`config.mk`:
```
export PLATFORM = asap7
export DESIGN_NAME = regcheck_sequencer
export DESIGN_NICKNAME = d
export VERILOG_FILES = /design/src/rtl/regcheck_sequencer.sv
export SDC_FILE = /design/constraint.sdc
export NUM_CORES = 1
export LEC_CHECK = 0
export ABC_CLOCK_PERIOD_IN_PS = 320
export BUFFER_PORTS_ARGS = -buffer_cell BUFx2_ASAP7_75t_R
export CAP_MARGIN = 0
export CORE_ASPECT_RATIO = 0.9
export CORE_MARGIN = 2
export CORE_UTILIZATION = 60
export CORNER = BC
export DETAILED_ROUTE_END_ITERATION = 7
export PLACE_DENSITY_LB_ADDON = 0.3
export SYNTH_ARGS = -nofsm -noshare
export SYNTH_HDL_FRONTEND = slang
export SYNTH_SLANG_ARGS = --single-unit
export TNS_END_PERCENT = 1
```
`constraint.sdc`:
```
# times in ps, capacitances in fF
create_clock -name clk -period 320 [get_ports clk]
set_clock_uncertainty 5 [all_clocks]
set_input_delay 16 -clock clk [delete_from_list [all_inputs] [get_ports clk]]
set_output_delay 16 -clock clk [all_outputs]
set_load 2 [all_outputs]
```
`src/rtl/regcheck_sequencer.sv`:
```
// regcheck_sequencer
//   Self-check sequencer for the multicycle RV32I core. It holds the core in
//   reset until start, releases it, watches the fetch bus for the halt idiom,
//   then walks a programmable table of expected register values through the
//   register-file debug read port and reports pass/fail.
//
//   Optional feature macro: REGCHECK_MASK_EN
//     defined   : a per-entry compare mask is stored, mismatch = |((data^val)&mask)
//     undefined : cfg_mask is ignored, mismatch = full-width inequality
//
// Ports
//   clk, rst           clock (rising edge), synchronous active-low reset
//   start              begin a run (accepted in IDLE or DONE only)
//   cpu_hold           1 = CPU held in reset
//   instr_valid/instr/pc  fetch bus observed from the CPU
//   dbg_addr/dbg_data  register-file debug read port (data valid 1 cycle later)
//   cfg_we/idx/en/reg/val/mask  expected-value table write port (IDLE/DONE only)
//   busy, done, pass, timeout, fail_count, fail_idx  status / results
module regcheck_sequencer #(
  parameter int                XLEN      = 32,
  parameter int                NCHK      = 8,
  parameter logic [XLEN-1:0]   HALT_WORD = 32'h0000006f,
  parameter int                HALT_HITS = 2,
  parameter int                TIMEOUT   = 4095,
  localparam int               IW        = (NCHK > 1) ? $clog2(NCHK) : 1,
  localparam int               FW        = $clog2(NCHK + 1),
  localparam int               TW        = $clog2(TIMEOUT + 1),
  localparam int               HW        = $clog2(HALT_HITS + 1)
) (
  input  logic            clk,
  input  logic            rst,
  input  logic            start,
  output logic            cpu_hold,
  input  logic            instr_valid,
  input  logic [XLEN-1:0] instr,
  input  logic [XLEN-1:0] pc,
  output logic [4:0]      dbg_addr,
  input  logic [XLEN-1:0] dbg_data,
  input  logic            cfg_we,
  input  logic [IW-1:0]   cfg_idx,
  input  logic            cfg_en,
  input  logic [4:0]      cfg_reg,
  input  logic [XLEN-1:0] cfg_val,
  input  logic [XLEN-1:0] cfg_mask,
  output logic            busy,
  output logic            done,
  output logic            pass,
  output logic            timeout,
  output logic [FW-1:0]   fail_count,
  output logic [IW-1:0]   fail_idx
);

  typedef enum logic [2:0] {
    S_IDLE,
    S_RUN,
    S_CHK_REQ,
    S_CHK_CMP,
    S_DONE
  } state_t;

  state_t state;

  // Expected-value table: enables are control (reset), contents are data.
  logic            tbl_en  [NCHK];
  logic [4:0]      tbl_reg [NCHK];
  logic [XLEN-1:0] tbl_val [NCHK];
`ifdef REGCHECK_MASK_EN
  logic [XLEN-1:0] tbl_mask [NCHK];
`else
  logic            unused_mask;
  assign unused_mask = ^cfg_mask;
`endif

  logic [IW-1:0]   ptr;
  logic [TW-1:0]   tcnt;
  logic [HW-1:0]   hcnt;
  logic [HW-1:0]   hcnt_nxt;
  logic [XLEN-1:0] hpc;

  logic            idle_like;
  logic            cfg_ok;
  logic            halt_fetch;
  logic            halt_reached;
  logic            tmo_reached;
  logic            ptr_last;
  logic            mism;

  function automatic logic entry_mismatch(input logic [XLEN-1:0] act,
                                          input logic [XLEN-1:0] exp,
                                          input logic [XLEN-1:0] msk);
`ifdef REGCHECK_MASK_EN
    return |((act ^ exp) & msk);
`else
    return (act != exp) || (msk != msk);
`endif
  endfunction

  assign idle_like    = (state == S_IDLE) || (state == S_DONE);
  assign cfg_ok       = cfg_we && idle_like &&
                        ({1'b0, cfg_idx} < (IW + 1)'(NCHK));
  assign halt_fetch   = instr_valid && (instr == HALT_WORD);
  assign halt_reached = (hcnt_nxt == HW'(HALT_HITS));
  assign tmo_reached  = (tcnt == TW'(TIMEOUT - 1));
  assign ptr_last     = (ptr == IW'(NCHK - 1));

  // Halt-run counter: consecutive halt fetches at one pc; any other valid
  // fetch (or a halt at a different pc) restarts the count.
  always_comb begin
    hcnt_nxt = hcnt;
    if (instr_valid) begin
      if (instr == HALT_WORD) begin
        if ((hcnt != '0) && (pc == hpc))
          hcnt_nxt = hcnt + HW'(1);
        else
          hcnt_nxt = HW'(1);
      end else begin
        hcnt_nxt = '0;
      end
    end
  end

  always_comb begin
`ifdef REGCHECK_MASK_EN
    mism = entry_mismatch(dbg_data, tbl_val[ptr], tbl_mask[ptr]);
`else
    mism = entry_mismatch(dbg_data, tbl_val[ptr], '0);
`endif
  end

  always_ff @(posedge clk) begin
    if (!rst) begin
      for (int i = 0; i < NCHK; i++) tbl_en[i] <= 1'b0;
    end else if (cfg_ok) begin
      tbl_en[cfg_idx] <= cfg_en;
    end
  end

  always_ff @(posedge clk) begin
    if (cfg_ok) begin
      tbl_reg[cfg_idx] <= cfg_reg;
      tbl_val[cfg_idx] <= cfg_val;
`ifdef REGCHECK_MASK_EN
      tbl_mask[cfg_idx] <= cfg_mask;
`endif
    end
  end

  // pc of the latest halt fetch; only meaningful while hcnt != 0.
  always_ff @(posedge clk) begin
    if ((state == S_RUN) && halt_fetch)
      hpc <= pc;
  end

  always_ff @(posedge clk) begin
    if (!rst) begin
      state      <= S_IDLE;
      cpu_hold   <= 1'b1;
      busy       <= 1'b0;
      done       <= 1'b0;
      pass       <= 1'b0;
      timeout    <= 1'b0;
      fail_count <= '0;
      fail_idx   <= '0;
      dbg_addr   <= '0;
      ptr        <= '0;
      tcnt       <= '0;
      hcnt       <= '0;
    end else begin
      case (state)
        S_IDLE, S_DONE: begin
          cpu_hold <= 1'b1;
          if (start) begin
            state      <= S_RUN;
            cpu_hold   <= 1'b0;
            busy       <= 1'b1;
            done       <= 1'b0;
            pass       <= 1'b0;
            timeout    <= 1'b0;
            fail_count <= '0;
            fail_idx   <= '0;
            ptr        <= '0;
            tcnt       <= '0;
            hcnt       <= '0;
          end
        end

        // Halt detection takes priority over an expiring timeout.
        S_RUN: begin
          tcnt <= tcnt + TW'(1);
          hcnt <= hcnt_nxt;
          if (halt_reached) begin
            state    <= S_CHK_REQ;
            cpu_hold <= 1'b1;
            ptr      <= '0;
          end else if (tmo_reached) begin
            state    <= S_DONE;
            cpu_hold <= 1'b1;
            busy     <= 1'b0;
            done     <= 1'b1;
            timeout  <= 1'b1;
            pass     <= 1'b0;
          end
        end

        // Disabled entries are skipped at one per cycle.
        S_CHK_REQ: begin
          if (tbl_en[ptr]) begin
            dbg_addr <= tbl_reg[ptr];
            state    <= S_CHK_CMP;
          end else if (ptr_last) begin
            state <= S_DONE;
            busy  <= 1'b0;
            done  <= 1'b1;
            pass  <= (fail_count == '0);
          end else begin
            ptr <= ptr + IW'(1);
          end
        end

        // dbg_data now reflects the address issued in CHK_REQ.
        S_CHK_CMP: begin
          if (mism) begin
            fail_count <= fail_count + FW'(1);
            if (fail_count == '0)
              fail_idx <= ptr;
          end
          if (ptr_last) begin
            state <= S_DONE;
            busy  <= 1'b0;
            done  <= 1'b1;
            pass  <= (fail_count == '0) && !mism;
          end else begin
            ptr   <= ptr + IW'(1);
            state <= S_CHK_REQ;
          end
        end

        default: state <= S_IDLE;
      endcase
    end
  end

endmodule

```
# After elaboration in Yosys (flattened, before gate mapping)
# Memory sizes are Yosys's and may differ from the RTL's. A register that Yosys moved wholly into a read port is not among the register bits.
# Cells that the tools add are included.
[word_totals]
out_inout_bits = 17
regBits = 64
mem_count = 3
elab_cells = 123
ram_bits = 304
input_bits = 174
[classes]
eq_ne = 21
reduce_logical = 26
add_sub_neg = 4
muxes = 57
[memory_table]
columns = ["memory", "depth", "word_bits", "rd", "rd_ports_with_merged_regs", "wr", "line_no", "text"]
rows = [
  ["tbl_val", 8, 32, 1, 1, 1, "66", "logic [XLEN-1:0] tbl_val [NCHK];"],
  ["tbl_reg", 8, 5, 1, 1, 1, "65", "logic [4:0] tbl_reg [NCHK];"],
  ["tbl_en", 8, 1, 1, 1, 8, "64", "logic tbl_en [NCHK];"],
]
[op_table]
columns = ["operator", "n"]
rows = [
  ["2-to-1 mux 3 bit", 17],
  ["== test 32 bit", 1],
  ["== test 32 x 7 -> 1 bit (second input constant)", 1],
  ["!= test 32 bit", 1],
  ["case mux 12 bit (2 select lines)", 1],
  ["case mux 3 bit (4 select lines)", 2],
  ["2-to-1 mux 1 bit", 22],
  ["!= test 2 bit (second input constant)", 9],
  ["adder 12 x 1 -> 12 bit (second input constant)", 1],
  ["== test 12 bit (second input constant)", 1],
  ["2-to-1 mux 12 bit", 1],
  ["case mux 1 bit (4 select lines)", 3],
  ["AND reduction 4 bit", 3],
  ["2-to-1 mux 2 bit", 4],
  ["2-to-1 mux 4 bit", 2],
  ["case mux 4 bit (2 select lines)", 1],
  ["AND reduction 7 bit", 1],
  ["== test 3 x 2 -> 1 bit (second input constant)", 2],
  ["== test 3 bit (second input constant)", 2],
  ["!= test 3 bit (second input constant)", 2],
  ["case mux 3 bit (2 select lines)", 1],
  ["AND reduction 2 bit", 3],
  ["AND reduction 3 bit", 2],
  ["nonzero test 2 bit", 3],
  ["16 further kinds", 22],
]

# Longest topological paths before layout
# Gate-level depths: netlist (run 1).
[logic_depth]
depth_word = 10
mapped_depth = 13
ltp_nobuf = 9

# Least setup slack after synthesis (run 1)
# Ideal clock, no wire load.
[synth_path]
path_kind = "register to register"
start = "register (tool-made name)"
end = "register fail_count[2]"
path_stages_with_launch = 12
n_path_buf = 2
t_arrival_ps = 283.9
synth_period_minus_slack_ps = 304.0
required_ps = 299.8
setup_time_ps = 15.2
path_slack_ps = 16.0
cell_sequence = "DFFHQNx1 -> INVx1 -> AND2x2 -> BUFx2 -> OA211x2 -> OR4x1 -> XNOR2x2 -> AND5x1 -> AND4x1 -> BUFx6f -> AND2x4 -> OA31x2"
[synth_rtl]
columns = ["item", "line_no", "text"]
rows = [
  ["end signal: assignment", "223", "fail_count <= fail_count + FW'(1);"],
  ["end: declaration", "49", "output logic [FW-1:0] fail_count,"],
]

==> impl_results.md, run 1 <==
* Outcome: finished with violations
* Failing checks: negative setup slack
* Worst-Skew Late Latency at 72 ps
* Peak VDD IR at between 0.01 and 0.015 V
* Fmax at 3027 MHz
* Async set-reset flop share out of synthesis at 0
* DR vias at around 20000
* Post-DP Area at roughly 270 um^2
* XOR/XNOR Fraction of Synth Area at 0.01978
* FF+latch count, synth at 376
* Gr ovfl total at 0
* Largest family of logic cells by synthesized area: simple AND/OR/NAND/NOR gates
* Seq pwr share at 0.491
* DRC viols at 0
* Final Hold Vio Count at 0
* # IOs at 191
* Synthesized area per cell at 0.1281 um^2
* Final Net Count at 2653
* Largest net degree at the start of global routing at 53
* Clk buf depth at 3
* Critical Setup Path Class: reg -> reg
* Clock Sinks at between 300 and 400
* Startpoint type of the worst setup path: flip-flop
* Primary FF master, synth: DFFHQNx1
* Share of the yosys chip area belonging to registers at 0.4226
* Global-route usage over all layers at 0.1133
* Final Cycle Share at 1.032
* Maximum capacitance violations at 0
* Setup ws final at -10.32 ps
* Syn Nets at 2200
* WL per Instance at 2.284 um
* Leak pwr at 0.2015 uW
* First-pass GRT wire length at about 9.3 mm
* Detailed placement HPWL at 3.765 mm
* Routed vias/inst at 7.441
* Post-synthesis simple-gate area fraction at 0.2560
* Post-Syn Area at 259.5 um^2
* Row cnt at 72
* Die Y at around 24 um
* Diode count at 0
* Initial core utilization at 0.6118
* Die area at 615.0 um^2
* CTS tree: built
* Sw frac at 0.2789
* Clock-pin slew on the worst setup and hold paths at around 17 ps
* Die width at approximately 26 um
* Max FO, Critical Path at 12
* Clock root buffer master: BUFx8
* Data arrival, critical path at 390 ps
* Design area at 307.7 um^2
* Min-delay worst type: in -> reg
* Combinational share of power at 0.274
* Core Area at approximately 420 um^2
* Clock share of power at 0.236
* Final setup fails at 8
* GPL Wtd Cong at roughly 0.57
* Cell variety after synth at 41
* Pwr dens at between 15000 and 20000 nW/um^2
* Max reg flops at ~260
* Slew Limit Fails at 0
* NetSw at between 1500 and 2000 uW
* P_int at 4071 uW
* Fin crit period at 330.3 ps
* Post-Syn Instances at 2026
* Final Total Pwr at 5646 uW
* Routed Antenna Nets at 0
* Total Wirelength at 6.020 mm
* Synth warn at 1
* Vias in the first global route at between 15000 and 20000
* Initial drt markers at around 480
* Actual slew at the worst max-slew pin at 116.9 ps
* Worst relative slew slack at 0.6348
* PortBufs at 158
* H-tree depth at 1
* Share of layout cells above drive strength 1 at 0.3596
* Compound-cell area share of the yosys netlist at 0.2364
* Unrepaired setup endpoints after global routing: true
* Required time of the critical path at 379 ps
* CP endpoint kind: flip-flop
* Area growth syn-to-layout at 18.59%
* Drt pass-1 iters at 4
* Clock buffer count from CTS at 20
* Adder-cell share of the synthesized area at 0
## kinds of logic (layout without fill, tap and decap cells)
family	count (synthesis)	count (layout)
xor gates and xnor gates	32	32
and+or+nand+nor	745	745
buffers and inverters	278	744
AOI/OAI and AO/OA	595	595
DFF	376	376
## synthesized netlist by cell type, types with 2 or more instances
library cell / n / share of area
AO22x1: 5 / 0.0025
AO211x2: 2 / 0.0018
OR4x1: 20 / 0.0079
OAI22x1: 5 / 0.0028
NAND2x1: 256 / 0.086
AND3x1: 34 / 0.011
OA33x2: 5 / 0.0028
AND2x4: 2 / 0.0011
OA22x2: 4 / 0.0022
OA21x2: 63 / 0.025
OA211x2: 98 / 0.044
OA31x2: 3 / 0.0025
AO22x2: 3 / 0.0017
BUFx6f: 8 / 0.0045
XNOR2x2: 32 / 0.020
AO32x1: 5 / 0.0022
AND2x2: 29 / 0.0098
BUFx3: 14 / 0.0047
NAND3x1: 2 / 0.0012
AOI21x1: 19 / 0.0085
INVx2: 2 / 0.00045
AOI211x1: 3 / 0.0020
AO33x2: 29 / 0.016
OAI21x1: 25 / 0.011
NOR2x1: 316 / 0.11
AO21x1: 323 / 0.11
INVx1: 142 / 0.024
AND5x1: 4 / 0.0018
OR3x1: 57 / 0.019
OR2x2: 10 / 0.0034
AND4x1: 7 / 0.0028
BUFx2: 111 / 0.031
DFFHQNx1: 376 / 0.42
OR5x1: 5 / 0.0022
## power by group through the flow
stage          Sequential (uW)  Combinational [uW]  Clock (uW)
5_1_grt                   2790                1610        1380
3_3_place_gp              2820                1370           0
3_5_place_dp              2820                1390           0
2_1_floorplan             2790                1210           0
4_1_cts                   2770                1530        1330
6_report                  2770                1550        1330
## worst paths after layout
kind	start	endpoint	slack, ps	cells past startpoint
worst max register to register	flip-flop	fail_count[3]	-10	12
worst min-delay path	cfg_val[2]	tbl_val[1][2]	1	5
worst max-delay path	flip-flop	fail_count[3]	-10	12
worst min register to register	busy	busy	39	1
## layout make-up
type	instances	area (um^2)
Multi-Input combinational cell	1372	133.1
Tap cell	144	4.199
Clock inverter	1	0.3791
Timing Repair Buffer	565	45.71
Inverter	144	6.386
Clock buffer	34	8.194
Sequential cell	376	109.7
Fill cell	2026	116.4
## layer usage
layer	wire length, um	vias to the layer above	track usage
M7	0	-	0
M6	0	0	0
M5	250	0	0.02665
M4	648	184	0.02369
M3	2981	1151	0.2422
M2	2140	10549	0.2547
M1	-	7730	-
## per-stage QoR
step	hold WS, ps	cells	TNS [ps]	setup WS (ps)	util
6_report	1.479	2636	-54.15	-10.32	0.7255
5_1_grt	0.2513	2636	-52.91	-10.92	0.7255
4_1_cts	0.5999	2632	0	0.08202	0.7239
3_5_place_dp	30.07	2264	-45.36	-9.706	0.6437
3_3_place_gp	29.79	2264	-44.57	-9.803	0.6437
2_1_floorplan	12.55	2026	0	15.97	-
## cells in the final DEF, fill, tap and decap left out, types with 5 or more instances in the layout
cell type and count:
NOR2x1 316, AO33x2 29, OR3x1 56, OR5x1 5, AO22x1 5, BUFx3 40, BUFx2 486, OA33x2 5
OR2x2 10, OAI21x1 25, BUFx16f 18, XNOR2x2 32, AND4x1 6, INVx1 141, OA211x2 98, AOI21x1 19
BUFx6f 31, AO21x1 323, OR4x1 20, NAND2x1 256, BUFx4f 9, OA21x2 63, OAI22x1 5, BUFx12f 8
AO32x1 5, AND3x1 28, AND3x2 6, AND2x2 27, DFFHQNx1 373
## worst max-delay path: stages, from the launching register on
cell,delay (ps)
DFFHQNx3,60
BUFx12f,20
BUFx6f,22
NAND2x1,9
AO33x2,26
OA33x2,22
AND5x1,34
AND5x2,25
AND4x2,31
BUFx6f,18
BUFx6f,14
OAI22x1,8
OA21x2,18
## timing repair
action	4_1_cts	5_1_grt
cloned	1	1
setup buffers	9	2
endpoints found under the hold margin	364	4
pin swaps	1	1
setup endpoints to repair	8	8
resized for setup	17	6
hold buffers	323	1
(Power assumes the default switching activity.)
==> run 2, diff against run 1 <==
--- a/config.mk
+++ b/config.mk
@@ -10,10 +10,11 @@
 export CAP_MARGIN = 0
 export CORE_ASPECT_RATIO = 0.9
 export CORE_MARGIN = 2
-export CORE_UTILIZATION = 60
+export CORE_UTILIZATION = 40
 export CORNER = BC
 export DETAILED_ROUTE_END_ITERATION = 7
 export PLACE_DENSITY_LB_ADDON = 0.3
+export SKIP_CTS_REPAIR_TIMING = 1
 export SYNTH_ARGS = -nofsm -noshare
 export SYNTH_HDL_FRONTEND = slang
 export SYNTH_SLANG_ARGS = --single-unit
==> impl_results.md, run 2 (synthesis results as in run 1) <==
* Max reg flops at 256
* GPL Wtd Cong at ~0.57
* Setup ws final at -15.68 ps
* # IOs at between 150 and 200
* Min-delay worst type: in -> reg
* Core Area at 636.4 um^2
* PortBufs at roughly 160
* Most common cell after layout, fill and taps aside: BUFx2
* Die width at about 30 um
* Final Cycle Share at 1.049
* Global-route usage over all layers at 0.07686
* H-tree depth at 1
* Post-DP Area at 278.2 um^2
* Worst Hold Depth at 5
* Final Net Count at 2665
* Total Wirelength at 6.034 mm
* DRC viols at 0
* Critical Setup Path Class: reg -> reg
* Clock Sinks at approximately 380
* CTS tree: built
* M3 usage at 0.1446
* Design area at 309.8 um^2
* Max FO, Critical Path at 24
* Setup TNS at -94.68 ps
* Outcome: finished with violations
* Required time of the critical path at 370 ps
* Pwr dens at 17970 nW/um^2
* Final setup fails at 8
* Vias in the first global route at 16119
* Fin crit period at roughly 340 ps
* Diode count at 0
* Data arrival, critical path at 386 ps
* GR peak layer: M2
* Peak VDD IR at around 0.0072 V
* First-pass GRT wire length at 8.778 mm
* Slew Limit Fails at 0
* M4 GRT Util at 0.01905
* Clock root buffer master: BUFx8
* Detailed placement HPWL at 4.165 mm
* Row cnt at 88
* WL per Instance at 2.215 um
* Largest net degree at the start of global routing at 55
* Placed cells at 2371
* Share of layout cells above drive strength 1 at 0.3620
* Final std cells w/o fill at approximately 2700
* R2r worst-path depth at 12
* Worst relative slew slack at 0.6137
* Area growth syn-to-layout at 19.41%
* Fmax at ~3000 MHz
* Clock buffer count from CTS at 21
* Maximum capacitance violations at 0
* Clk buf depth at 3
* Gr ovfl total at 0
* Routing usage on M2 at 0.1892
* Final Hold Vio Count at 0
* Initial drt markers at ~430
* Reg2reg end: fail_count[0]
* Commonest non-fill, non-tap cells in the layout: BUFx2, DFFHQNx1, AO21x1
* Startpoint type of the worst setup path: flip-flop
* Die area at around 870 um^2
* Min-delay src: cfg_val[5]
* Clock-pin slew on the worst setup and hold paths at between 15 and 20 ps
* Drt pass-1 iters at 4
* Leak pwr at 0.2012 uW
* Layout filler cell count at 3154
* Worst Hold End: tbl_val[7][5]
* CP endpoint kind: flip-flop
* Actual slew at the worst max-slew pin at ~120 ps
* Routed vias/inst at 7.066
* Failing checks: negative setup slack
* Worst-Skew Late Latency at 70 ps
* DR vias at 19249
* Reg2reg setup slack at -16 ps
* Initial core utilization at 0.4077
* Die Y at 28.16 um
* Unrepaired setup endpoints after global routing: true
* Routed Antenna Nets at 0
run 2: cell types whose count changed in the layout (fill, tap and decap cells not counted), sizes merged:
cell and change:
BUF +9, INV +2
run 2: layout make-up:
| cell class | instances | area, um^2 | share of cell area |
|---|---|---|---|
| flip-flops and latches | 376 | 109.7 | 0.3540 |
| clock inverters | 3 | 0.4666 | 0.001506 |
| multi-input cells | 1372 | 133.1 | 0.4295 |
| clock buffers | 32 | 7.523 | 0.02428 |
| repair buffers | 576 | 46.31 | 0.1495 |
| inverters | 144 | 6.342 | 0.02047 |
| well taps | 221 | 6.444 | 0.02080 |
run 2: worst max-delay path by stage:
stage / startpoint / endpoint / slack [ps] / cells past startpoint
finish: flip-flop / fail_count[0] / -16 / 12
detailed placement: flip-flop / fail_count[2] / -10 / 11
global route: flip-flop / fail_count[0] / -18 / 13
floorplan: flip-flop / fail_count[2] / 16 / 11
CTS: flip-flop / fail_count[0] / -7 / 13
global placement: flip-flop / fail_count[2] / -9 / 10
run 2: worst max-delay path, stage by stage (launching register included):
cell      delay, ps
DFFHQNx3         59
BUFx12f          22
BUFx12f          22
OA211x2          30
OR3x1            24
AOI21x1          10
OA22x2           17
AND5x1           30
AND4x2           34
BUFx6f           18
BUFx6f           13
OAI21x1           7
AOI21x1           9
run 2: per-stage QoR:
step / setup WS [ps] / utilization / total power [uW] / hold WS (ps)
after floorplan: 15.97 / - / 4004 / 12.55
after global placement: -9.450 / 0.4371 / 4206 / 29.82
after detailed placement: -9.529 / 0.4371 / 4218 / 30.09
after CTS: -7.303 / 0.4497 / 5457 / -48.88
after global routing: -17.61 / 0.4869 / 5725 / -0.3069
final: -15.68 / 0.4869 / 5567 / 0.8728
run 2: where the power goes:
part	switching, uW	total (uW)	internal [uW]	leakage [uW]
Sequential	327	2770	2440	0.0575
Combinational	609	1530	923	0.136
Clock	623	1270	646	0.00749
Total	1560	5570	4010	0.201
run 2: per-layer routing:
layer	up-vias	wire length, um
M1	7753	-
M2	10501	2559
M3	870	2793
M6	0	0
M5	2	200
M4	123	481
M7	-	0
==> run 3, diff against run 2 <==
--- a/config.mk
+++ b/config.mk
@@ -5,7 +5,7 @@
 export SDC_FILE = /design/constraint.sdc
 export NUM_CORES = 1
 export LEC_CHECK = 0
-export ABC_CLOCK_PERIOD_IN_PS = 320
+export ABC_CLOCK_PERIOD_IN_PS = 350
 export BUFFER_PORTS_ARGS = -buffer_cell BUFx2_ASAP7_75t_R
 export CAP_MARGIN = 0
 export CORE_ASPECT_RATIO = 0.9
==> constraint.sdc (replaced) <==
# times in ps, capacitances in fF
create_clock -name clk -period 350 [get_ports clk]
set_clock_uncertainty 5 [all_clocks]
set_input_delay 17.5 -clock clk [delete_from_list [all_inputs] [get_ports clk]]
set_output_delay 17.5 -clock clk [all_outputs]
set_load 2 [all_outputs]
==> impl_results.md, run 3 (synthesis results as in run 1) <==
* H-tree depth at 1
* Worst Hold End: dbg_addr[2]
* Gr ovfl total at 0
* # IOs at approximately 190
* WL per Instance at approximately 2.3 um
* Startpoint type of the worst setup path: flip-flop
* Worst-Skew Late Latency at 70 ps
* Largest net degree at the start of global routing at between 40 and 50
* Max FO, Critical Path at 21
* Worst hold slack at -1.281 ps
* Actual slew at the worst max-slew pin at 140.8 ps
* Crit-path max cell delay at roughly 56 ps
* DRC viols at 0
* Total Wirelength at 6.016 mm
* Final std cells w/o fill at ~2700
* Final Hold Vio Count at 5
* Crit-path cells: BUFx6f, BUFx3, NAND2x1, OA211x2, OR3x1, AOI21x1, OA22x2, AND5x1, AND4x2, BUFx6f, AND2x4, OA31x2
* Placed cells at 2327
* Commonest non-fill, non-tap cells in the layout: BUFx2, DFFHQNx1, AO21x1
* Final Cycle Share at 0.9927
* Post-placement setup slack at between 6 and 7 ps
* R2r worst-path depth at 12
* Final Net Count at around 2600
* NetSw at approximately 1400 uW
* Wl on M2 at 2.565 mm
* Critical Setup Path Class: reg -> reg
* Pwr dens at 16850 nW/um^2
* Global-route usage over all layers at 0.07634
* Seq pwr share at 0.492
* Combinational share of power at 0.267
* Clock-pin slew on the worst setup and hold paths at 16 ps
* Post-route core utilization at 0.4796
* Die Y at 28.16 um
* Diode count at 0
* Worst relative slew slack at 0.5601
* Routed wl M3 at 2.761 mm
* Initial drt markers at 409
* Most common cell after layout, fill and taps aside: BUFx2
* P_int at 3703 uW
* Reg2reg setup slack at 3 ps
* Area growth syn-to-layout at 17.62%
* Min-delay worst type: in -> reg
* Routed vias/inst at roughly 7
* Final setup fails at 0
* Required time of the critical path at 407 ps
* Vias in the first global route at 16000
* Core Area at 636.4 um^2
* DR vias at 19098
* Max reg flops at 256
* Clk buf depth at 3
* Clock Sinks at 376
* Setup TNS at 0 ps
* Drt pass-1 iters at 4
* Setup ws final at 2.541 ps
* Maximum capacitance violations at 0
* Reg2reg end: fail_count[2]
* Clock buffer count from CTS at 21
* Fin crit period at 347.5 ps
* Worst Hold Depth at 3
* Outcome: finished with violations
* GPL Wtd Cong at 0.5633
* Die area at 868.7 um^2
* Peak VDD IR at approximately 0.0067 V
* M4 WL at roughly 500 um
* Routed Antenna Nets at 0
* Clock root buffer master: BUFx8
* Detailed placement HPWL at about 4 mm
* Slew Limit Fails at 0
* CP max-delay cell: DFFHQNx3
* CP endpoint kind: flip-flop
* Row cnt at 88
* First-pass GRT wire length at 8.718 mm
* Initial core utilization at 0.4077
* Clock share of power at 0.241
* Sw frac at 0.2797
* PortBufs at approximately 160
* Min-delay src: rst
* Share of layout cells above drive strength 1 at 0.3475
* Failing checks: negative hold slack
* Leak pwr at roughly 0.20 uW
* CP dominant cell by count: BUFx6f
* Data arrival, critical path at ~400 ps
* CTS tree: built
* Unrepaired setup endpoints after global routing: false
* Die width at ~31 um
* Fmax at 2878 MHz
## run 3: area by class of cell
type | instances | area [um^2]
multi-input combinational | 1372 | 133.0
inverter | 144 | 6.328
fill | 3226 | 331.2
clock inverter | 4 | 0.4957
timing repair buffer | 522 | 41.17
sequential | 376 | 109.7
clock buffer | 31 | 8.048
tap | 221 | 6.444
## run 3: through the flow
stage / instance area, um^2 / power (uW) / hold WS [ps]
6_report: 305.2 / 5141 / -1.281
3_3_place_gp: 273.7 / 3815 / 31.22
3_5_place_dp: 273.7 / 3829 / 31.48
2_1_floorplan: 259.5 / 3660 / 14.05
5_1_grt: 305.2 / 5282 / -0.1116
4_1_cts: 282.3 / 5038 / -45.27
## run 3: critical path: cells and delay by family, from the launching register on
| kind | cells | cell delay, ps |
|---|---|---|
| buffers and inverters | 3 | 68 |
| and+or+nand+nor | 5 | 113 |
| DFF | 1 | 56 |
| AOI/OAI and AO/OA | 4 | 77 |
## run 3: worst max path at each step
stage                   start             to  slack, ps
floorplan           flip-flop  fail_count[2]         46
global placement    flip-flop  fail_count[2]         10
detailed placement  flip-flop  fail_count[2]          7
CTS                 flip-flop  fail_count[2]          9
global route        flip-flop  fail_count[2]          3
finish              flip-flop  fail_count[2]          3
## run 3: power by group through the flow
stage | Sequential (uW) | Clock, uW | Combinational, uW
after floorplan | 2550 | 0 | 1110
after global placement | 2580 | 0 | 1240
after detailed placement | 2580 | 0 | 1250
after CTS | 2530 | 1250 | 1260
after global routing | 2550 | 1290 | 1440
final | 2530 | 1240 | 1370
## run 3: per-layer routing
layer / vias up / track usage / share of wire
M1: 7645 / - / -
M2: 10404 / 0.1903 / 0.43
M3: 920 / 0.1422 / 0.46
M4: 125 / 0.01957 / 0.083
M5: 4 / 0.02085 / 0.032
M6: 0 / 0 / 0
M7: - / 0 / 0
